Note: the PDK is modified. The flow below ran on ASAP7 with modified .lib files, in which the cells' delays, pin capacitances and power were randomly rescaled. The results are therefore not those of the original ASAP7. The other PDK files (.lef, .gds, wire RC) are unchanged.

`src/rtl/seg7_pkg.sv`:
```
// Shared constants for the 7-segment driver: segment font, blank pattern and
// the digit-index width helper.
package seg7_pkg;

  localparam logic [6:0] SEG7_OFF = 7'b000_0000;

  // Segment order is {g,f,e,d,c,b,a}; entries 0-9 then A, b, C, d, E, F.
  localparam logic [6:0] SEG7_FONT [16] = '{
    7'h3F, 7'h06, 7'h5B, 7'h4F, 7'h66, 7'h6D, 7'h7D, 7'h07,
    7'h7F, 7'h6F, 7'h77, 7'h7C, 7'h39, 7'h5E, 7'h79, 7'h71
  };

  function automatic int idx_w(input int n);
    return (n > 1) ? $clog2(n) : 1;
  endfunction

endpackage

```
`src/rtl/seg7_font_rom.sv`:
```
// Combinational hex nibble to 7-segment pattern lookup.
module seg7_font_rom
  import seg7_pkg::*;
(
  input  logic [3:0] nibble_i,
  output logic [6:0] seg_o
);

  assign seg_o = SEG7_FONT[nibble_i];

endmodule

```
`src/rtl/seg7_mux_driver.sv`:
```
// Double-buffered, time-multiplexed NUM_DIGITS 7-segment display driver.
// Define SEG7_MUX_DP_EN to add the per-digit decimal point path (dp_in/dp_out).
module seg7_mux_driver
  import seg7_pkg::*;
#(
  parameter int NUM_DIGITS     = 4,
  parameter int SCAN_DIV       = 1000,
  parameter int SEG_ACTIVE_LOW = 0,
  parameter int DIG_ACTIVE_LOW = 0
) (
  input  logic                    clk,
  input  logic                    reset,
  input  logic [4*NUM_DIGITS-1:0] value_in,
  input  logic                    value_valid,
  output logic                    value_ready,
  input  logic                    blank_lz_in,
  output logic [6:0]              segments_out,
  output logic [NUM_DIGITS-1:0]   digit_en_out,
  output logic                    frame_done
`ifdef SEG7_MUX_DP_EN
  ,
  input  logic [NUM_DIGITS-1:0]   dp_in,
  output logic                    dp_out
`endif
);

  localparam int IW = idx_w(NUM_DIGITS);
  localparam int CW = $clog2(SCAN_DIV);
  localparam logic [6:0] SEG_IDLE = (SEG_ACTIVE_LOW != 0) ? ~SEG7_OFF : SEG7_OFF;
  localparam logic [NUM_DIGITS-1:0] EN_IDLE = (DIG_ACTIVE_LOW != 0) ? '1 : '0;
  localparam logic [CW-1:0] CNT_LAST = CW'(SCAN_DIV - 1);
  localparam logic [IW-1:0] IDX_LAST = IW'(NUM_DIGITS - 1);

  // lz[k] set when blanking is on, k is not the rightmost digit, and every
  // nibble from k up to the most significant one is zero.
  function automatic logic [NUM_DIGITS-1:0] calc_lz(input logic [4*NUM_DIGITS-1:0] v,
                                                    input logic blank);
    logic [NUM_DIGITS-1:0] m;
    logic                  zero_run;
    m        = '0;
    zero_run = 1'b1;
    for (int k = NUM_DIGITS - 1; k >= 0; k--) begin
      zero_run = zero_run && (v[4*k +: 4] == 4'h0);
      m[k]     = blank && (k != 0) && zero_run;
    end
    return m;
  endfunction

  logic [CW-1:0]           cnt_q, cnt_d;
  logic [IW-1:0]           idx_q, idx_d;
  logic [4*NUM_DIGITS-1:0] disp_q, disp_d;
  logic [4*NUM_DIGITS-1:0] pend_q, pend_d;
  logic                    pend_full_q, pend_full_d;
  logic [NUM_DIGITS-1:0]   lz_q, lz_d;
  logic [6:0]              seg_q, seg_d;
  logic [NUM_DIGITS-1:0]   en_q, en_d;
  logic                    fdone_q, fdone_d;

  logic                    last_cnt, boundary, gap, load;
  logic [3:0]              nib;
  logic                    lz_sel;
  logic [6:0]              font_seg, seg_raw;
  logic [NUM_DIGITS-1:0]   en_raw;

`ifdef SEG7_MUX_DP_EN
  logic [NUM_DIGITS-1:0]   dp_disp_q, dp_disp_d;
  logic [NUM_DIGITS-1:0]   dp_pend_q, dp_pend_d;
  logic                    dp_q, dp_d, dp_sel;
`endif

  assign last_cnt    = (cnt_q == CNT_LAST);
  assign boundary    = last_cnt && (idx_q == IDX_LAST);
  assign gap         = (cnt_q == '0);
  assign load        = value_valid && !pend_full_q;
  assign value_ready = !pend_full_q;

  always_comb begin
    nib    = 4'h0;
    lz_sel = 1'b0;
`ifdef SEG7_MUX_DP_EN
    dp_sel = 1'b0;
`endif
    for (int k = 0; k < NUM_DIGITS; k++) begin
      if (idx_q == IW'(k)) begin
        nib    = disp_q[4*k +: 4];
        lz_sel = lz_q[k];
`ifdef SEG7_MUX_DP_EN
        dp_sel = dp_disp_q[k];
`endif
      end
    end
  end

  seg7_font_rom u_font (
    .nibble_i (nib),
    .seg_o    (font_seg)
  );

  always_comb begin
    cnt_d       = last_cnt ? '0 : cnt_q + CW'(1);
    idx_d       = idx_q;
    if (last_cnt) idx_d = (idx_q == IDX_LAST) ? '0 : idx_q + IW'(1);

    pend_d      = pend_q;
    pend_full_d = pend_full_q;
    if (load) begin
      pend_d      = value_in;
      pend_full_d = 1'b1;
    end else if (boundary) begin
      pend_full_d = 1'b0;
    end

    disp_d = (boundary && pend_full_q) ? pend_q : disp_q;
    lz_d   = boundary ? calc_lz(disp_d, blank_lz_in) : lz_q;

`ifdef SEG7_MUX_DP_EN
    dp_pend_d = load ? dp_in : dp_pend_q;
    dp_disp_d = (boundary && pend_full_q) ? dp_pend_q : dp_disp_q;
    dp_d      = (gap ? 1'b0 : dp_sel) ^ (SEG_ACTIVE_LOW != 0);
`endif

    // Pin stage: slot at count 0 is the anti-ghost gap with every digit off.
    seg_raw = (gap || lz_sel) ? SEG7_OFF : font_seg;
    en_raw  = gap ? '0 : (NUM_DIGITS'(1) << idx_q);
    seg_d   = (SEG_ACTIVE_LOW != 0) ? ~seg_raw : seg_raw;
    en_d    = (DIG_ACTIVE_LOW != 0) ? ~en_raw : en_raw;
    fdone_d = boundary;
  end

  always_ff @(posedge clk or posedge reset) begin
    if (reset) begin
      cnt_q       <= '0;
      idx_q       <= '0;
      disp_q      <= '0;
      pend_q      <= '0;
      pend_full_q <= 1'b0;
      lz_q        <= '0;
      seg_q       <= SEG_IDLE;
      en_q        <= EN_IDLE;
      fdone_q     <= 1'b0;
`ifdef SEG7_MUX_DP_EN
      dp_disp_q   <= '0;
      dp_pend_q   <= '0;
      dp_q        <= (SEG_ACTIVE_LOW != 0);
`endif
    end else begin
      cnt_q       <= cnt_d;
      idx_q       <= idx_d;
      disp_q      <= disp_d;
      pend_q      <= pend_d;
      pend_full_q <= pend_full_d;
      lz_q        <= lz_d;
      seg_q       <= seg_d;
      en_q        <= en_d;
      fdone_q     <= fdone_d;
`ifdef SEG7_MUX_DP_EN
      dp_disp_q   <= dp_disp_d;
      dp_pend_q   <= dp_pend_d;
      dp_q        <= dp_d;
`endif
    end
  end

  assign segments_out = seg_q;
  assign digit_en_out = en_q;
  assign frame_done   = fdone_q;
`ifdef SEG7_MUX_DP_EN
  assign dp_out       = dp_q;
`endif

endmodule

```
`config.mk`:
```
export PLATFORM = asap7
export DESIGN_NAME = seg7_mux_driver
export DESIGN_NICKNAME = d
export VERILOG_FILES = /design/src/rtl/seg7_pkg.sv /design/src/rtl/seg7_font_rom.sv /design/src/rtl/seg7_mux_driver.sv
export SDC_FILE = /design/constraint.sdc
export NUM_CORES = 1
export LEC_CHECK = 0
export BC_NLDM_LIB_FILES = /design/modified/asap7sc7p5t_AO_RVT_FF_nldm_211120.lib /design/modified/asap7sc7p5t_INVBUF_RVT_FF_nldm_220122.lib /design/modified/asap7sc7p5t_OA_RVT_FF_nldm_211120.lib /design/modified/asap7sc7p5t_SIMPLE_RVT_FF_nldm_211120.lib /design/modified/asap7sc7p5t_SEQ_RVT_FF_nldm_220123.lib
export BUFFER_PORTS_ARGS = -buffer_cell BUFx2_ASAP7_75t_R
export CORE_AREA = 1 1 13.3 15.9
export CORNER = BC
export DETAILED_ROUTE_END_ITERATION = 12
export DIE_AREA = 0 0 14.3 16.9
export SLEW_MARGIN = 15
export SYNTH_ARGS = -nofsm -noshare
export SYNTH_HDL_FRONTEND = slang
export SYNTH_SLANG_ARGS = --single-unit
```
`constraint.sdc`:
```
# times in ps, capacitances in fF
create_clock -name clk -period 447 [get_ports clk]
set_input_delay 22.35 -clock clk [delete_from_list [all_inputs] [get_ports clk]]
set_output_delay 22.35 -clock clk [all_outputs]
set_load 10 [all_outputs]
```
`asap7_excerpts/config.mk`:
```
# From asap7/config.mk (excerpt)
# A value set with ?= is a default, which the design's own settings replace.
export DONT_USE_CELLS          = *x1p*_ASAP7* *xp*_ASAP7*
export DONT_USE_CELLS          += SDF* ICG*
export PLACE_DENSITY ?= 0.60
export MIN_ROUTING_LAYER       ?= M2
export MIN_CLK_ROUTING_LAYER   ?= M4
export MAX_ROUTING_LAYER       ?= M7
```
`asap7_excerpts/tech.lef`:
```
# From asap7/lef/asap7_tech_1x_201209.lef (excerpt)
LAYER M2
  TYPE ROUTING ;
  DIRECTION HORIZONTAL ;
  WIDTH 0.018 ;
  PITCH 0.045 0.036 ;
END M2
LAYER M3
  TYPE ROUTING ;
  DIRECTION VERTICAL ;
  PITCH 0.036 ;
  WIDTH 0.018 ;
END M3
LAYER M4
  TYPE ROUTING ;
  DIRECTION HORIZONTAL ;
  PITCH 0.048 ;
  WIDTH 0.024 ;
END M4
LAYER M5
  TYPE ROUTING ;
  DIRECTION VERTICAL ;
  PITCH 0.048 ;
  WIDTH 0.024 ;
END M5
LAYER M6
  TYPE ROUTING ;
  DIRECTION HORIZONTAL ;
  PITCH 0.064 ;
  WIDTH 0.032 ;
END M6
LAYER M7
  TYPE ROUTING ;
  DIRECTION VERTICAL ;
  PITCH 0.064 ;
  WIDTH 0.032 ;
  TYPE ROUTING ;
  DIRECTION VERTICAL ;
END M7
# From asap7/lef/asap7sc7p5t_28_R_1x_220121a.lef (excerpt)
SITE asap7sc7p5t
  CLASS CORE ;
  SIZE 0.054 BY 0.270 ;
END asap7sc7p5t
```
`asap7_excerpts/setRC.tcl`:
```
# From asap7/setRC.tcl (excerpt)
# kohm/um and fF/um, for estimates until the routed wires are extracted.
set_layer_rc -layer M2 -resistance 4.62311E-02 -capacitance 1.84542E-01
set_layer_rc -layer M3 -resistance 3.63251E-02 -capacitance 1.53955E-01
set_layer_rc -layer M4 -resistance 2.03083E-02 -capacitance 1.89434E-01
set_layer_rc -layer M5 -resistance 1.93005E-02 -capacitance 1.71593E-01
set_layer_rc -layer M6 -resistance 1.18619E-02 -capacitance 1.76146E-01
set_layer_rc -layer M7 -resistance 1.25311E-02 -capacitance 1.47030E-01
set_wire_rc -signal -resistance 3.23151E-02 -capacitance 1.73323E-01
set_wire_rc -clock -resistance 5.13971E-02 -capacitance 1.44549E-01
```
`asap7_excerpts/modified/cells.lib`:
```
/* Modified .lib (not the original ASAP7 values) */
/* Excerpt of the modified library that the flow read. It holds, for a selection of cell families,
   the type with the most instances after synthesis of run 1. Some cells of the worst setup path
   after layout of run 1 are included. Delay tables are given for some arcs of that path, cut to the
   rows and columns near its slews and loads. Of an arc's conditions, only those that set its delay
   on the path are kept. Further tables are examples, with their first few index points only. Units
   and nominal conditions, the same in each file, are given once. Other cells, attributes and tables
   are omitted. */
/* /design/modified/asap7sc7p5t_AO_RVT_FF_nldm_211120.lib (modified) */
library (asap7sc7p5t_AO_RVT_FF_nldm_211120) {
  delay_model : table_lookup;
  capacitive_load_unit (1,ff);
  leakage_power_unit : "1pW";
  time_unit : "1ps";
  voltage_unit : "1V";
  nom_voltage : 0.77;
  lu_table_template (delay_template_7x7_x1) {
    variable_1 : input_net_transition;
    variable_2 : total_output_net_capacitance;
  }
  cell (AO22x2_ASAP7_75t_R) {
    area : 0.1458;
    pin (Y) {
      direction : output;
      function : "(A1 * A2) + (B1 * B2)";
      timing () {
        related_pin : "B2";
        timing_sense : positive_unate;
        timing_type : combinational;
        when : "(!A1 * A2 * B1)";
        cell_rise (delay_template_7x7_x1) {
          index_1 ("20, 40");
          index_2 ("1.44, 2.88");
          values ( \
            "30.0791, 34.0251", \
            "36.0213, 40.0689" \
          );
        }
      }
    }
    pin (A1) {
      direction : input;
      capacitance : 0.601339;
    }
    pin (A2) {
      direction : input;
      capacitance : 0.653565;
    }
    pin (B1) {
      direction : input;
      capacitance : 0.63985;
    }
    pin (B2) {
      direction : input;
      capacitance : 0.681204;
    }
  }
  cell (AOI21x1_ASAP7_75t_R) {
    area : 0.11664;
    leakage_power () {
      value : 163.201;
    }
    pin (Y) {
      direction : output;
      function : "(!A1 * !B) + (!A2 * !B)";
    }
    pin (A1) {
      direction : input;
      capacitance : 1.30178;
    }
    pin (A2) {
      direction : input;
      capacitance : 1.14426;
    }
    pin (B) {
      direction : input;
      capacitance : 1.3037;
    }
  }
}
/* /design/modified/asap7sc7p5t_INVBUF_RVT_FF_nldm_220122.lib (modified) */
library (asap7sc7p5t_INVBUF_RVT_FF_nldm_211120) {
  lu_table_template (delay_template_7x7_x1) {
    variable_1 : input_net_transition;
    variable_2 : total_output_net_capacitance;
  }
  cell (BUFx2_ASAP7_75t_R) {
    area : 0.0729;
    leakage_power () {
      value : 137.426;
    }
    pin (Y) {
      direction : output;
      function : "A";
      timing () {
        related_pin : "A";
        timing_sense : positive_unate;
        timing_type : combinational;
        cell_rise (delay_template_7x7_x1) {
          index_1 ("5, 10, 20");
          index_2 ("1.44, 2.88, 5.76");
          values ( \
            "15.5279, 18.3264, 23.2887", \
            "17.3938, 20.1851, 25.1505", \
            "20.7003, 23.4742, 28.427" \
          );
        }
      }
    }
    pin (A) {
      direction : input;
      capacitance : 0.484715;
    }
  }
  cell (INVx1_ASAP7_75t_R) {
    area : 0.04374;
    leakage_power () {
      value : 32.29;
    }
    pin (Y) {
      direction : output;
      function : "!A";
      timing () {
        related_pin : "A";
        timing_sense : negative_unate;
        timing_type : combinational;
        cell_rise (delay_template_7x7_x1) {
          index_1 ("5, 10, 20");
          index_2 ("0.72, 1.44");
          values ( \
            "6.94988, 9.59248", \
            "8.92764, 11.8428", \
            "11.7266, 15.5987" \
          );
        }
      }
    }
    pin (A) {
      direction : input;
      capacitance : 0.635856;
    }
  }
}
/* /design/modified/asap7sc7p5t_OA_RVT_FF_nldm_211120.lib (modified) */
library (asap7sc7p5t_OA_RVT_FF_nldm_211120) {
  lu_table_template (delay_template_7x7_x1) {
    variable_1 : input_net_transition;
    variable_2 : total_output_net_capacitance;
  }
  power_lut_template (power_template_7x7_x1) {
    variable_1 : input_transition_time;
    variable_2 : total_output_net_capacitance;
  }
  cell (OA21x2_ASAP7_75t_R) {
    area : 0.10206;
    leakage_power () {
      value : 239.154;
    }
    pin (Y) {
      direction : output;
      function : "(A1 * B) + (A2 * B)";
      timing () {
        related_pin : "A1";
        timing_sense : positive_unate;
        timing_type : combinational;
        cell_rise (delay_template_7x7_x1) {
          index_1 ("5, 10, 20");
          index_2 ("1.44, 2.88");
          values ( \
            "18.7783, 21.8166", \
            "20.533, 23.572", \
            "23.8971, 26.9048" \
          );
        }
      }
      internal_power () {
        related_pin : "B";
        when : "(!A1 * A2)";
        rise_power (power_template_7x7_x1) {
          index_1 ("5, 10");
          index_2 ("1.44, 2.88, 5.76");
          values ( \
            "0.258687, 0.270658, 0.283999", \
            "0.251658, 0.262835, 0.276884" \
          );
        }
      }
    }
    pin (A1) {
      direction : input;
      capacitance : 0.544154;
    }
    pin (A2) {
      direction : input;
      capacitance : 0.570671;
    }
    pin (B) {
      direction : input;
      capacitance : 0.559962;
    }
  }
}
/* /design/modified/asap7sc7p5t_SIMPLE_RVT_FF_nldm_211120.lib (modified) */
library (asap7sc7p5t_SIMPLE_RVT_FF_nldm_250407) {
  lu_table_template (delay_template_7x7) {
    variable_1 : input_net_transition;
    variable_2 : total_output_net_capacitance;
  }
  power_lut_template (power_template_7x7) {
    variable_1 : input_transition_time;
    variable_2 : total_output_net_capacitance;
  }
  cell (AND2x2_ASAP7_75t_R) {
    area : 0.08748;
    cell_leakage_power : 100.528;
    leakage_power () {
      value : 100.528;
    }
    pin (Y) {
      direction : output;
      function : "(A * B)";
    }
    pin (A) {
      direction : input;
      capacitance : 0.52594;
    }
    pin (B) {
      direction : input;
      capacitance : 0.53662;
    }
  }
  cell (AND4x2_ASAP7_75t_R) {
    area : 0.11664;
    pin (Y) {
      direction : output;
      function : "(A * B * C * D)";
      timing () {
        related_pin : "D";
        timing_sense : positive_unate;
        timing_type : combinational;
        cell_rise (delay_template_7x7) {
          index_1 ("5, 10, 20");
          index_2 ("1.44, 2.88, 5.76");
          values ( \
            "36.0188, 40.5025, 47.8008", \
            "36.8741, 41.358, 48.6536", \
            "38.3092, 42.7878, 50.0809" \
          );
        }
      }
    }
    pin (A) {
      direction : input;
      capacitance : 0.610869;
    }
    pin (B) {
      direction : input;
      capacitance : 0.570687;
    }
    pin (C) {
      direction : input;
      capacitance : 0.568571;
    }
    pin (D) {
      direction : input;
      capacitance : 0.585061;
    }
  }
  cell (MAJx2_ASAP7_75t_R) {
    area : 0.13122;
    cell_leakage_power : 267.414;
    leakage_power () {
      value : 267.414;
    }
    pin (Y) {
      direction : output;
      function : "(A * B) + (A * C) + (B * C)";
      timing () {
        related_pin : "A";
        timing_sense : positive_unate;
        timing_type : combinational;
        cell_rise (delay_template_7x7) {
          index_1 ("5, 10, 20");
          index_2 ("1.44, 2.88, 5.76");
          values ( \
            "26.2909, 30.3585, 37.3169", \
            "28.5759, 32.6372, 39.5786", \
            "33.0959, 37.1451, 44.0704" \
          );
        }
      }
    }
    pin (A) {
      direction : input;
      capacitance : 0.765703;
    }
    pin (B) {
      direction : input;
      capacitance : 1.45081;
    }
    pin (C) {
      direction : input;
      capacitance : 1.24939;
    }
  }
  cell (NAND2x1_ASAP7_75t_R) {
    area : 0.08748;
    cell_leakage_power : 146.046;
    leakage_power () {
      value : 146.046;
    }
    pin (Y) {
      direction : output;
      function : "(!A) + (!B)";
      timing () {
        related_pin : "A";
        timing_sense : negative_unate;
        timing_type : combinational;
        cell_rise (delay_template_7x7) {
          index_1 ("5, 10");
          index_2 ("0.72, 1.44, 2.88");
          values ( \
            "8.22024, 10.3426, 14.4683", \
            "9.95762, 12.0927, 16.2464" \
          );
        }
      }
      internal_power () {
        related_pin : "B";
        rise_power (power_template_7x7) {
          index_1 ("5, 10, 20");
          index_2 ("0.72, 1.44");
          values ( \
            "0.191654, 0.20954", \
            "0.1748, 0.190318", \
            "0.168841, 0.178125" \
          );
        }
      }
    }
    pin (A) {
      direction : input;
      capacitance : 1.35951;
    }
    pin (B) {
      direction : input;
      capacitance : 1.36149;
    }
  }
  cell (NOR2x1_ASAP7_75t_R) {
    area : 0.08748;
    cell_leakage_power : 71.103;
    leakage_power () {
      value : 71.103;
    }
    pin (Y) {
      direction : output;
      function : "(!A * !B)";
      timing () {
        related_pin : "A";
        timing_sense : negative_unate;
        timing_type : combinational;
        cell_rise (delay_template_7x7) {
          index_1 ("40, 80");
          index_2 ("0.72, 1.44");
          values ( \
            "15.3669, 19.1281", \
            "18.596, 23.6267" \
          );
        }
      }
    }
    pin (A) {
      direction : input;
      capacitance : 0.926024;
    }
    pin (B) {
      direction : input;
      capacitance : 0.938561;
    }
  }
  cell (OR2x2_ASAP7_75t_R) {
    area : 0.08748;
    pin (Y) {
      direction : output;
      function : "(A) + (B)";
      timing () {
        related_pin : "A";
        timing_sense : positive_unate;
        timing_type : combinational;
        cell_rise (delay_template_7x7) {
          index_1 ("10, 20");
          index_2 ("1.44, 2.88");
          values ( \
            "26.4601, 30.3833", \
            "31.3725, 35.2955" \
          );
        }
      }
    }
    pin (A) {
      direction : input;
      capacitance : 0.602825;
    }
    pin (B) {
      direction : input;
      capacitance : 0.600644;
    }
  }
  cell (OR3x1_ASAP7_75t_R) {
    area : 0.08748;
    cell_leakage_power : 129.596;
    leakage_power () {
      value : 129.596;
    }
    pin (Y) {
      direction : output;
      function : "(A) + (B) + (C)";
    }
    pin (A) {
      direction : input;
      capacitance : 0.68638;
    }
    pin (B) {
      direction : input;
      capacitance : 0.643846;
    }
    pin (C) {
      direction : input;
      capacitance : 0.678581;
    }
  }
  cell (OR5x2_ASAP7_75t_R) {
    area : 0.13122;
    pin (Y) {
      direction : output;
      function : "(A) + (B) + (C) + (D) + (E)";
      timing () {
        related_pin : "E";
        timing_sense : positive_unate;
        timing_type : combinational;
        cell_fall (delay_template_7x7) {
          index_1 ("20, 40");
          index_2 ("1.44, 2.88, 5.76");
          values ( \
            "68.5847, 74.565, 84.1266", \
            "72.6802, 78.647, 88.2112" \
          );
        }
      }
    }
    pin (A) {
      direction : input;
      capacitance : 0.595626;
    }
    pin (B) {
      direction : input;
      capacitance : 0.54867;
    }
    pin (C) {
      direction : input;
      capacitance : 0.546582;
    }
    pin (D) {
      direction : input;
      capacitance : 0.546451;
    }
    pin (E) {
      direction : input;
      capacitance : 0.590523;
    }
  }
  cell (TIEHIx1_ASAP7_75t_R) {
    area : 0.04374;
    cell_leakage_power : 1.02917;
    leakage_power () {
      value : 1.02917;
    }
    pin (H) {
      direction : output;
      function : "1";
    }
  }
  cell (XOR2x2_ASAP7_75t_R) {
    area : 0.16038;
    cell_leakage_power : 179.801;
    leakage_power () {
      value : 179.801;
    }
    pin (Y) {
      direction : output;
      function : "(A * !B) + (!A * B)";
      timing () {
        related_pin : "A";
        timing_sense : non_unate;
        timing_type : combinational;
        cell_rise (delay_template_7x7) {
          index_1 ("5, 10");
          index_2 ("1.44, 2.88");
          values ( \
            "30.5122, 33.927", \
            "32.4503, 35.8706" \
          );
        }
      }
    }
    pin (A) {
      direction : input;
      capacitance : 1.15516;
    }
    pin (B) {
      direction : input;
      capacitance : 1.25482;
    }
  }
}
/* /design/modified/asap7sc7p5t_SEQ_RVT_FF_nldm_220123.lib (modified) */
library (asap7sc7p5t_SEQ_RVT_FF_nldm_220123) {
  lu_table_template (delay_template_7x7) {
    variable_1 : input_net_transition;
    variable_2 : total_output_net_capacitance;
  }
  power_lut_template (passive_power_template_7x1) {
    variable_1 : input_transition_time;
  }
  cell (DFFASRHQNx1_ASAP7_75t_R) {
    area : 0.37908;
    leakage_power () {
      value : 373.715;
    }
    pin (QN) {
      direction : output;
      function : "IQN";
      timing () {
        related_pin : "CLK";
        timing_sense : non_unate;
        timing_type : rising_edge;
        cell_fall (delay_template_7x7) {
          index_1 ("20, 40");
          index_2 ("5.76, 11.52");
          values ( \
            "57.6935, 72.4494", \
            "61.6316, 76.3965" \
          );
        }
      }
    }
    pin (CLK) {
      direction : input;
      capacitance : 0.543404;
      internal_power () {
        when : "(!D * !RESETN * !SETN * !QN)";
        rise_power (passive_power_template_7x1) {
          index_1 ("5, 10");
          values ( \
            "0.37464, 0.369219" \
          );
        }
      }
    }
    pin (D) {
      direction : input;
      capacitance : 0.673303;
    }
    pin (RESETN) {
      direction : input;
      capacitance : 0.867142;
    }
    pin (SETN) {
      direction : input;
      capacitance : 1.25762;
    }
    ff (IQN,IQNN) {
      clear : "!SETN";
      clocked_on : "CLK";
      next_state : "!D";
      preset : "!RESETN";
    }
  }
}
```
(results with the modified .lib)
; The excerpt's cells in the synthesized netlist of run 1
[synth_cells_by_type]
columns = cell_type, count, area_um2
row1 = DFFASRHQNx1, 60, 22.745
row2 = NAND2x1, 40, 3.499
row3 = OA21x2, 33, 3.368
row4 = INVx1, 32, 1.400
row5 = AND2x2, 13, 1.137
row6 = BUFx2, 13, 0.948
row7 = AOI21x1, 10, 1.166
row8 = NOR2x1, 9, 0.787
row9 = OR3x1, 8, 0.700
row10 = OR2x2, 7, 0.612
row11 = XOR2x2, 3, 0.481
row12 = AO22x2, 1, 0.146
row13 = MAJx2, 1, 0.131
row14 = OR5x2, 1, 0.131
row15 = AND4x2, 1, 0.117
row16 = TIEHIx1, 1, 0.044
row17 = other types (16), 63, 6.751
row18 = all cells, 296, 44.163

; Worst setup path after layout of run 1, arc by arc
; Extracted parasitics: loads include the wires, and delays are computed at the effective capacitance, not at the whole load.
[layout_path_start]
kind = register to register
launch_clock_arrival_ps = 55.7
[layout_arcs]
columns = cell_type, arc, edges, input_wire_delay_ps, in_slew_ps, fanout, load_fF, arc_delay_ps
row1 = DFFASRHQNx1, CLK to QN, rise to fall, 0.0, 21.5, 12, 8.98, 65.8
row2 = OR3x1, B to Y, fall to fall, 0.8, 55.7, 3, 3.30, 60.6
row3 = OR5x2, E to Y, fall to fall, 0.2, 37.5, 6, 5.15, 85.5
row4 = NOR2x1, A to Y, fall to rise, 0.3, 41.5, 1, 0.71, 15.4
row5 = OR2x2, A to Y, rise to rise, 0.1, 16.1, 1, 0.74, 27.5
row6 = AND4x2, D to Y, rise to rise, 0.1, 10.0, 3, 2.29, 39.4
row7 = AO22x2, B2 to Y, rise to rise, 0.2, 20.1, 1, 0.77, 28.2
[layout_capture]
arrival_ps = 379.9
required_time_ps = 489.9
setup_slack_ps = 110.0

(results with the modified .lib)
==> key figures, run 1 <==
Finish
  • N_diodes: 0
  • Final nets: 439
  • Area grow syn2layout: 27.1%
  • Layout cell share with drive strength beyond 1: around 40%
  • Post-route cell area: between 50 and 60 um^2

Pwr
  • Net Sw Frac: 30.0%
  • Worst vdd ir: ~2000 uV
  • LEAKAGE: 50.6 nW
  • P_int: ~0.00026 W
  • Sw power: ~0.00011 W
  • Sequential fraction of design power: a little under half
  • Power per cell area: approximately 6600 mW/mm^2
  • Clock power frac: a little under half
  • Comb pwr share: ~8.5%

Logic synthesis
  • Avg Cell Area, Syn: about 0.15 um^2
  • Synth top area cells: DFFASRHQNx1 (52%), NAND2x1 (7.9%), OA21x2 (7.6%)
  • Synthesized area: between 40 and 50 um^2
  • Leading area contributor after synthesis: DFFASRHQNx1
  • Synth Register Bits: 60
  • Synth warn: 1
  • Top_reg_cell synth: DFFASRHQNx1
  • Top-area cell type share of the netlist area: 51.5%
  • Cells after synthesis: about 300
  • Share of flip-flops with an asynchronous set or reset: between 90% and 100%
  • Sequential area share after synthesis: ~50%
  • Synth cell types: 32

Clock network
  • CTS hold repair buffers: 33
  • CTS Root Cell: BUFx4
  • Worst skew pair latency: ~56 ps
  • CTS Buf Count: 9
  • CTS tree: built
  • Post CTS Setup Buffer Count: 0
  • Clk pin slew, worst setup/hold paths: between 20 and 25 ps
  • Quantity of gates resized following cts: 0
  • Clock Path Buffers: 2
  • Htree depth: 3
  • Sink Count: 60

Placement
  • Hpwl dp: 555 um
  • GP Congestion: approximately 0.55
  • Buffers added on ports: 32
  • DP Area: just over 50 um^2

Min path
  • Cells on Worst Hold Path: 3
  • Worst Hold Class: in2reg

Detailed routing
  • Routed Antenna Nets: 0
  • Iter 0 DRT Violations: 65
  • Routed vias/inst: around 5.4
  • Routed via count: around 2900
  • Routed WL per cell: about 1.3 um
  • Drt drc: 0
  • WL final: 711 um
  • DRT Pass-1 Iters: 4

STA
  • Max-slew violation count: 0
  • Endpoints failing hold: 0
  • Relative slew slack: ~23%
  • Worst-margin pin slew: 247 ps
  • Final Skew: ~3.3 ps
  • Setup Viol. Count Final: 0
  • Peak Freq: slightly below 3 GHz
  • Minimum clock period: between 300 and 400 ps
  • Fin crit share: 75.4%
  • Setup TNS Final: 0 ps
  • RSZ-0062 raised after global routing: no
  • Min Hold Slack: slightly above 7 ps

Die
  • Num rows: 54
  • Die H: 16.9 um
  • Initial core utilization: approximately 25%
  • DIE AREA: ~240 um^2
  • Core area: 179 um^2
  • Chip Width: about 14 um
  • IO Pins: 33

Global route
  • First-pass GRT wire length: approximately 1.2 mm
  • Vias in the first global route: 2756
  • Tot GR Track Use: under 10%
  • Global route overflow: 0
  • Largest net degree at the start of global routing: 34

Critical path
  • Critical path arrival: ~380 ps
  • Crit-path max FO: 12
  • Worst R2R Path Depth: 6
  • CP Capture Type: register
  • Critical path launch point type: register
  • Worst path required time: just under 500 ps
  • Critical path class: reg2reg

Run
  • Max-cap violations: 0

Status
  • Status: completed
[final cells by class]
type | count | area [um^2]
fill | 854 | 123
multi-input combinational | 186 | 18.6
timing repair buffer | 70 | 5.15
tie | 60 | 2.62
clock buffer | 11 | 1.56
tap | 108 | 3.15
inverter | 32 | 1.41
clock inverter | 5 | 0.919
sequential | 60 | 22.7
[per-layer routing]
| layer | routed length, um | vias to the layer above | track usage [%] |
|---|---|---|---|
| M1 | - | 1169 | - |
| M2 | 297 | 1577 | 8.21 |
| M3 | 344 | 87 | 7.18 |
| M4 | 43 | 26 | 1.73 |
| M5 | 25 | 0 | 1.66 |
| M6 | 0 | 0 | 0 |
| M7 | 0 | - | 0 |
[registers in the layout, indices dropped and copies added (netlist names)]
name          cells
lz_q              3
pend_full_q       1
cnt_q            10
digit_en_out      4
pend_q           16
disp_q           16
frame_done        1
idx_q             2
segments_out      7
[cell usage after synthesis, drive strengths merged (10+ instances only)]
| master | count |
|---|---|
| DFFASRHQN | 60 |
| NAND2 | 40 |
| OA21 | 33 |
| INV | 32 |
| BUF | 17 |
| AND2 | 13 |
| OA211 | 13 |
| AND3 | 12 |
| AO21 | 11 |
| OR3 | 11 |
| AOI21 | 10 |
| NOR2 | 10 |
[cell families after synthesis]
kind of cell               share of synthesized area (%)
AOI/OAI and AO/OA                                   17.3
xor gates and xnor gates                            1.82
adders and majority gates                          0.297
buffers and inverters                               6.37
DFF                                                 51.5
other                                             0.0990
and+or+nand+nor                                     22.6
[metrics by stage]
stage / util (%) / power, W / setup WS (ps) / cells
floorplan: - / 0.000199 / 109 / 355
finish: 31.4 / 0.000373 / 110 / 532
detailed placement: 28.6 / 0.000204 / 115 / 481
CTS: 31.3 / 0.000375 / 110 / 530
global route: 31.4 / 0.000385 / 99.0 / 532
global placement: 28.6 / 0.000204 / 119 / 481
[worst max-delay path, cell delays in order, from the launching register on]
cell and delay, ps:
DFFASRHQNx1 66, OR3x1 61, OR5x2 86, NOR2x1 15, OR2x2 28, AND4x2 39
AO22x2 28
[power groups by stage]
stage	clock (W)	combinational [W]	sequential (W)
final	0.000168	0.0000316	0.000173
after floorplan	0	0.0000213	0.000178
after global placement	0	0.0000262	0.000178
after CTS	0.000171	0.0000315	0.000173
after detailed placement	0	0.0000263	0.000178
after global routing	0.000178	0.0000339	0.000174
[path summary, 6_finish.rpt]
kind	to	from	slack (ps)
setup / recovery	lz_q[2]	idx_q[1]	110
hold / removal	lz_q[2]	blank_lz_in	7
setup reg to reg	lz_q[2]	idx_q[1]	110
hold reg to reg	cnt_q[0]	cnt_q[0]	39
max in group asynchronous	disp_q[0]	reset	332
min in group asynchronous	cnt_q[0]	reset	12
[cell usage in the layout, fill, tap and decap left out, drive strengths merged, types with 12 or more instances in the layout]
master and count:
NAND2 40, AND2 13, AND3 12, OA211 13, OA21 33, BUF 81
TIEHI 60, INV 35, DFFASRHQN 60
No activity file was read; power rests on OpenSTA's default activity.
==> run 2: changes to the inputs <==
--- a/config.mk
+++ b/config.mk
@@ -5,12 +5,13 @@
 export SDC_FILE = /design/constraint.sdc
 export NUM_CORES = 1
 export LEC_CHECK = 0
+export ABC_AREA = 1
 export BC_NLDM_LIB_FILES = /design/modified/asap7sc7p5t_AO_RVT_FF_nldm_211120.lib /design/modified/asap7sc7p5t_INVBUF_RVT_FF_nldm_220122.lib /design/modified/asap7sc7p5t_OA_RVT_FF_nldm_211120.lib /design/modified/asap7sc7p5t_SIMPLE_RVT_FF_nldm_211120.lib /design/modified/asap7sc7p5t_SEQ_RVT_FF_nldm_220123.lib
 export BUFFER_PORTS_ARGS = -buffer_cell BUFx2_ASAP7_75t_R
-export CORE_AREA = 1 1 13.3 15.9
+export CORE_AREA = 1 1 13.5 16.1
 export CORNER = BC
 export DETAILED_ROUTE_END_ITERATION = 12
-export DIE_AREA = 0 0 14.3 16.9
+export DIE_AREA = 0 0 14.5 17.1
 export SLEW_MARGIN = 15
 export SYNTH_ARGS = -nofsm -noshare
 export SYNTH_HDL_FRONTEND = slang
==> constraint.sdc (replaced) <==
# times in ps, capacitances in fF
create_clock -name clk -period 300 [get_ports clk]
set_input_delay 15 -clock clk [delete_from_list [all_inputs] [get_ports clk]]
set_output_delay 15 -clock clk [all_outputs]
set_load 10 [all_outputs]
(results with the modified .lib)
==> run 2 against run 1 <==
Total power up 81%. Area after synthesis rose by 2.9%. Critical path depth rose by 5. Design area grew 5.1%. Via count rose by 2.8%. Cell count rose by 9.6%. Clock power increased by 71%. Highest routed layer unchanged. Global-route usage is 0.20 points higher. Worst hold slack worse by 1.9 ps.
==> key figures, run 2 <==
Logic synthesis
  • Synth top area cells: DFFASRHQNx1 (50%), NAND2x1 (8.7%), INVx1 (7.1%)
  • Synth warn: 1 (unchanged)
  • Avg Cell Area, Syn: 0.139 um^2 (-7.1%)
  • Top-area cell type share of the netlist area: 50.0% (-1.5 points)
  • Share of flip-flops with an asynchronous set or reset: 100% (unchanged)
  • Xor and xnor area share after synthesis: 1.06% (-0.76 points)
  • Top cells by count, synth: INVx1 (74), DFFASRHQNx1 (60), NAND2x1 (45)
  • Cells after synthesis: 328 (+11%)
  • Synth Register Bits: 60 (unchanged)
  • Main combinational cell family by area after synthesis: simple AND/OR/NAND/NOR gates
  • Top_reg_cell synth: DFFASRHQNx1
  • Leading area contributor after synthesis: DFFASRHQNx1
  • Top-count cell post-synth: INVx1
  • Sequential area share after synthesis: 50.0% (-1.5 points)
  • Adder-cell share of the synthesized area: 0% (-0.30 points)
  • Simple-gate share of the synthesized area: 24.1% (+1.5 points)
  • Compound-gate portion of the synthesized area: 15.4% (-1.9 points)
  • Synthesized area: 45.5 um^2 (+2.9%)
  • Synth cell types: 30 (-6.3%)

Status
  • Status: completed

Critical path
  • Worst path required time: 342 ps (-148 ps)
  • CP max stage cell: DFFASRHQNx1
  • CP max stage delay: 52 ps (-33 ps)
  • Buf/Inv on CP: 3 (+3)
  • Critical path launch point type: register
  • CP Capture Type: register
  • Crit-path max FO: 5 (-7)
  • Critical path class: reg2reg
  • CP Cell Sequence: INVx1, AND2x2, AOI22x1, NAND2x1, INVx2, NOR2x1, INVx2, NAND2x1, NAND2x1, NAND2x1, AOI21x1
  • Critical path arrival: 330 ps (-50 ps)
  • Cell family with most CP delay: simple AND/OR/NAND/NOR gates
  • Crit-path most repeated cell: NAND2x1

Finish
  • Post-route cell area: 59.0 um^2 (+5.1%)
  • Commonest cells after routing, fill and taps aside: INVx1 (73), BUFx2 (65), DFFASRHQNx1 (60), TIEHIx1 (60), NAND2x1 (45)
  • Biggest regs: disp_q (16), pend_q (16), cnt_q (10)
  • Fill cell count: 874 (+2.3%)
  • Multi-input logic area: 18.4 um^2 (-0.71%)
  • Layout cell share with drive strength beyond 1: 24.9% (-15 points)
  • N_diodes: 0 (unchanged)
  • Sequential cell area: 22.7 um^2 (unchanged)
  • Leading cell type in the layout, fill and taps excluded: INVx1
  • Final nets: 488 (+11%)
  • Area grow syn2layout: 29.8%

Pwr
  • Worst vdd ir: 2600 uV (+30%)
  • LEAKAGE: 52.3 nW (+3.4%)
  • Power per cell area: 11400 mW/mm^2 (+72%)

STA
  • Setup TNS Final: 0 ps (unchanged)
  • Max-slew violation count: 0 (unchanged)
  • Setup Viol. Count Final: 0 (unchanged)
  • Minimum clock period: 289 ps (-48.5 ps)
  • Final Skew: 3.14 ps (-0.201 ps)
  • RSZ-0062 raised after global routing: no
  • Worst-margin pin slew: 110 ps (-137 ps)
  • Relative slew slack: 65.8% (+43 points)
  • Fin crit share: 96.2% (+21 points)
  • Peak Freq: 3.47 GHz (+17%)
  • Endpoints failing hold: 0 (unchanged)

Die
  • DIE AREA: 248 um^2 (+2.6%)
  • Chip Width: 14.5 um (+1.4%)
  • Core area: 185 um^2 (+3.6%)
  • Die H: 17.1 um (+1.2%)
  • Initial core utilization: 24.5% (-0.17 points)
  • IO Pins: 33 (unchanged)
  • Num rows: 55 (+1.9%)

Global route
  • Global route overflow: 0 (unchanged)
  • Tot GR Track Use: 4.01% (+0.20 points)
  • First-pass GRT wire length: 1.30 mm (+8.0%)
  • Largest net degree at the start of global routing: 61 (+79%)
  • Vias in the first global route: 2968 (+7.7%)

Detailed routing
  • Routed vias/inst: 5.04 (-6.2%)
  • Routed WL per cell: 1.29 um (-3.6%)
  • Iter 0 DRT Violations: 32 (-51%)
  • WL final: 751 um (+5.6%)
  • Routed via count: 2939 (+2.8%)
  • Drt drc: 0 (unchanged)
  • Routed Antenna Nets: 0 (unchanged)
  • DRT Pass-1 Iters: 4 (unchanged)

Clock network
  • CTS tree: built
  • Worst skew pair latency: 56 ps (about the same)
  • Clock Path Buffers: 2 (unchanged)
  • CTS Root Cell: BUFx4
  • Sink Count: 60 (unchanged)
  • Htree depth: 3 (unchanged)
  • CTS Buf Count: 9 (unchanged)
  • Quantity of gates resized following cts: 0 (unchanged)
  • Clk pin slew, worst setup/hold paths: 19 ps (-2 ps)

Placement
  • DP Area: 54.1 um^2 (+5.9%)
  • Hpwl dp: 579 um (+4.3%)
  • Buffers added on ports: 32 (unchanged)
  • GP Congestion: 0.573 (+3.6%)

Run
  • Max-cap violations: 0 (unchanged)

Min path
  • Worst Hold Class: in2async
[run 2: routing by layer]
metal  global-route usage (%)  wire length [um]  up-vias
M5                       1.63                29        0
M1                          -                 -     1220
M7                          0                 0        -
M4                       1.76                51       34
M2                       8.26               292     1584
M3                       8.01               377      101
M6                          0                 0        0
[run 2: report_power, final]
part,total [W],switching (W),internal [W],leakage [nW]
clock,0.000287,0.000118,0.000169,3.45
combinational,0.0000851,0.0000436,0.0000415,35.9
sequential,0.000302,0.0000217,0.000280,13.0
[run 2: worst reg2reg max path: stages (launching register included)]
cell and delay, ps:
DFFASRHQNx1 52, INVx1 30, AND2x2 42, AOI22x1 24
NAND2x1 13, INVx2 19, NOR2x1 23, INVx2 20
NAND2x1 15, NAND2x1 14, NAND2x1 9, AOI21x1 14
[run 2: cells by family (layout without fill, tap and decap cells)]
logic type	after synthesis	count (layout)
simple gates	112	112
buf+inv	86	172
compound gates	66	66
flops	60	60
xor+xnor	3	3
other cells	1	60
[run 2: final timing paths]
path | slack, ps | end | start | cells past startpoint
worst max register to register | 11 | segments_out[5] | idx_q[1] | 11
worst min-delay path | 5 | digit_en_out[0] | reset | 4
worst min register to register | 38 | lz_q[2] | lz_q[2] | 1
min in group clk | 9 | pend_q[0] | value_in[0] | 4
max in group asynchronous | 261 | disp_q[8] | reset | 4
worst max-delay path | 11 | segments_out[5] | idx_q[1] | 11
[run 2: what timing repair did]
action | CTS | global route
endpoints found under the hold margin | 76 | 0
setup endpoints to repair | 0 | 0
setup buffers | 0 | 0
hold buffers | 33 | 0
[run 2: layout make-up]
class / instances / area share [%]
clock buffer: 16 / 4.18
inverter: 78 / 5.98
multi-input combinational: 181 / 31.2
sequential: 60 / 38.6
tap: 110 / 5.44
tie: 60 / 4.45
timing repair buffer: 78 / 10.2
[run 2: metrics by stage]
| stage | util [%] | std cells | hold WS (ps) | worst slack (ps) | total power (W) |
|---|---|---|---|---|---|
| floorplan | - | 387 | 25.1 | 18.1 | 0.000376 |
| finish | 31.8 | 583 | 5.31 | 11.4 | 0.000674 |
| detailed placement | 29.2 | 534 | 38.0 | 15.4 | 0.000388 |
| global route | 31.8 | 583 | 5.64 | 2.32 | 0.000694 |
| CTS | 31.8 | 583 | 7.34 | 12.6 | 0.000679 |
| global placement | 29.2 | 534 | 38.0 | 21.0 | 0.000387 |
==> run 3: changes to the inputs <==
--- a/config.mk
+++ b/config.mk
@@ -8,10 +8,10 @@
 export ABC_AREA = 1
 export BC_NLDM_LIB_FILES = /design/modified/asap7sc7p5t_AO_RVT_FF_nldm_211120.lib /design/modified/asap7sc7p5t_INVBUF_RVT_FF_nldm_220122.lib /design/modified/asap7sc7p5t_OA_RVT_FF_nldm_211120.lib /design/modified/asap7sc7p5t_SIMPLE_RVT_FF_nldm_211120.lib /design/modified/asap7sc7p5t_SEQ_RVT_FF_nldm_220123.lib
 export BUFFER_PORTS_ARGS = -buffer_cell BUFx2_ASAP7_75t_R
-export CORE_AREA = 1 1 13.5 16.1
+export CORE_AREA = 1 1 14.6 14.8
 export CORNER = BC
 export DETAILED_ROUTE_END_ITERATION = 12
-export DIE_AREA = 0 0 14.5 17.1
+export DIE_AREA = 0 0 15.6 15.8
 export SLEW_MARGIN = 15
 export SYNTH_ARGS = -nofsm -noshare
 export SYNTH_HDL_FRONTEND = slang
(results with the modified .lib)
==> run 3 against run 2 <==
Via count unchanged. Sequential power is essentially flat. Non-clock buffer count grew 1. Clock power shrank 22%. Worst hold slack better by 3.2 ps. Register-to-register slack better by 4 ps. Critical path depth stayed put. Count of clock-buffer cells in the layout is 6 lower. Sequential share of layout area increased by 0.56 points. Maximum frequency grew 1.5%. Die area is 0.59% lower. Cell count is 1.5% lower. Critical path type unchanged.
==> key figures, run 3 (synthesized netlist as in run 2, its figures left out) <==
Detailed routing
  • Routed WL per cell: 1.32 um (+2.4%)
  • Routed vias/inst: 5.12 (+1.6%)
  • DRT Pass-1 Iters: 4 (unchanged)
  • Routed Antenna Nets: 0 (unchanged)
  • Routed via count: 2939 (unchanged)
  • Iter 0 DRT Violations: 39 (+22%)
  • Drt drc: 0 (unchanged)
  • WL final: 757 um (+0.80%)

Critical path
  • Worst path required time: 343 ps (+2 ps)
  • Critical path arrival: 328 ps (-2 ps)
  • Crit-path most repeated cell: NAND2x1
  • Buf/Inv on CP: 2 (-1)
  • CP Capture Type: register
  • CP max stage cell: DFFASRHQNx1
  • CP max stage delay: 62 ps (+10 ps)
  • Critical path launch point type: register
  • CP Cell Sequence: NOR2x2, INVx5, NOR3x2, NAND2x2, BUFx6f, NAND2x1, OAI21x1, NAND2x1, NOR2x1, NAND2x1, OAI21x1
  • Cell family with most CP delay: simple AND/OR/NAND/NOR gates
  • Critical path class: reg2reg
  • Crit-path max FO: 10 (+5)

STA
  • Minimum clock period: 284 ps (-4.16 ps)
  • RSZ-0062 raised after global routing: no
  • Peak Freq: 3.52 GHz (+1.5%)
  • Final Skew: 3.92 ps (+0.773 ps)
  • Relative slew slack: 68.1% (+2.3 points)
  • Setup Viol. Count Final: 0 (unchanged)
  • Max-slew violation count: 0 (unchanged)
  • Final worst slack: 15.6 ps (+4.16 ps)
  • Setup TNS Final: 0 ps (unchanged)
  • Endpoints failing hold: 0 (unchanged)
  • Worst-margin pin slew: 102 ps (-7.48 ps)
  • Fin crit share: 94.8% (-1.4 points)

Die
  • Chip Width: 15.6 um (+7.6%)
  • IO Pins: 33 (unchanged)
  • Initial core utilization: 24.8% (+0.30 points)
  • Die H: 15.8 um (-7.6%)
  • Core area: 183 um^2 (-1.2%)
  • Num rows: 50 (-9.1%)
  • DIE AREA: 246 um^2 (-0.59%)

Global route
  • Global route overflow: 0 (unchanged)
  • First-pass GRT wire length: 1.30 mm (unchanged)
  • Tot GR Track Use: 4.05% (+0.046 points)
  • Largest net degree at the start of global routing: 40 (-34%)
  • Vias in the first global route: 2939 (-0.98%)

Finish
  • Area grow syn2layout: 27.9%
  • Leading cell type in the layout, fill and taps excluded: INVx1
  • Biggest regs: disp_q (16), pend_q (16), cnt_q (10)
  • N_diodes: 0 (unchanged)
  • Final nets: 489 (+0.20%)
  • Layout cell share with drive strength beyond 1: 25.3% (+0.37 points)
  • Commonest cells after routing, fill and taps aside: INVx1 (72), BUFx2 (66), DFFASRHQNx1 (60), TIEHIx1 (60), NAND2x1 (45)

Pwr
  • Sequential fraction of design power: 49.5% (+4.7 points)
  • Clock power frac: 36.5% (-6.0 points)
  • Comb pwr share: 14.0% (+1.4 points)
  • LEAKAGE: 51.4 nW (-1.8%)
  • Sw power: 0.000194 W (+5.9%)
  • Power per cell area: 10500 mW/mm^2 (-8.0%)
  • Worst vdd ir: 2890 uV (+11%)
  • Net Sw Frac: 31.7% (+4.6 points)
  • P_int: 0.000417 W (-15%)

Clock network
  • Clock Path Buffers: 2 (unchanged)
  • Htree depth: 3 (unchanged)
  • Worst skew pair latency: 57 ps (about the same)
  • Sink Count: 60 (unchanged)
  • CTS Root Cell: BUFx4
  • Clk pin slew, worst setup/hold paths: 21 ps (about the same)
  • CTS tree: built
  • Post CTS Setup Buffer Count: 0 (unchanged)
  • CTS Buf Count: 9 (unchanged)

Placement
  • Buffers added on ports: 32 (unchanged)
  • Hpwl dp: 592 um (+2.2%)
  • GP Congestion: 0.531 (-7.3%)
  • Setup WS pre-CTS: 13.6 ps (-1.78 ps)

Status
  • Status: completed

Min path
  • Worst Hold Class: in2reg

Run
  • Max-cap violations: 0 (unchanged)
[run 3: cell types whose count changed in the layout (fill, tap and decap cells not counted), sizes merged]
cell,previous run,this run
BUF,94,89
INV,78,84
[run 3: area by class of cell]
cell class / count / area, um^2
Sequential cell: 60 / 22.7
Clock buffer: 10 / 1.24
Fill cell: 884 / 125
Multi-Input combinational cell: 181 / 18.4
Tie cell: 60 / 2.62
Timing Repair Buffer: 79 / 6.12
Tap cell: 100 / 2.92
Clock inverter: 6 / 0.525
Inverter: 78 / 3.54
[run 3: final timing paths]
path                              from         endpoint  slack [ps]  cells after the start
min reg2reg                    lz_q[2]          lz_q[2]          38                      1
max in group asynchronous        reset       pend_q[13]         210                      5
min in group asynchronous        reset  segments_out[1]          13                      4
max                           idx_q[0]          lz_q[1]          16                     11
max reg2reg                   idx_q[0]          lz_q[1]          16                     11
min                        value_in[5]        pend_q[5]           9                      4
[run 3: stage by stage]
step | cells | util, % | hold slack [ps] | cell area, um^2 | power [W]
6_report | 574 | 31.8 | 8.52 | 58.1 | 0.000611
3_5_place_dp | 524 | 29.5 | 38.2 | 53.9 | 0.000388
2_1_floorplan | 387 | - | 25.1 | 48.0 | 0.000376
3_3_place_gp | 524 | 29.5 | 37.6 | 53.9 | 0.000388
5_1_grt | 574 | 31.8 | 6.39 | 58.1 | 0.000634
4_1_cts | 574 | 31.8 | 7.27 | 58.1 | 0.000617
[run 3: power by group through the flow]
stage | clock network, W | registers [W] | logic [W]
after floorplan | 0 | 0.000310 | 0.0000660
after global placement | 0 | 0.000311 | 0.0000769
after detailed placement | 0 | 0.000311 | 0.0000778
after CTS | 0.000228 | 0.000303 | 0.0000861
after global routing | 0.000238 | 0.000304 | 0.0000914
final | 0.000223 | 0.000302 | 0.0000858
[run 3: repair_timing]
item                                    CTS  global route
endpoints found under the setup margin    0             2
hold buffers                             34             0
gates resized for setup                   0             1
endpoints found under the hold margin    37             0
[run 3: worst min-delay path, cell delays in order]
cell    delay (ps)
BUFx2           12
BUFx2           14
BUFx2           15
AO21x1          21
[run 3: layer usage]
layer | part of all wire, % | global-route usage (%) | vias up | routed length [um]
M7 | 0 | 0 | - | 0
M6 | 0 | 0 | 0 | 0
M4 | 7.4 | 1.88 | 24 | 56
M5 | 2.5 | 1.26 | 0 | 19
M2 | 40 | 8.65 | 1583 | 304
M1 | - | - | 1222 | -
M3 | 50 | 8.07 | 110 | 376
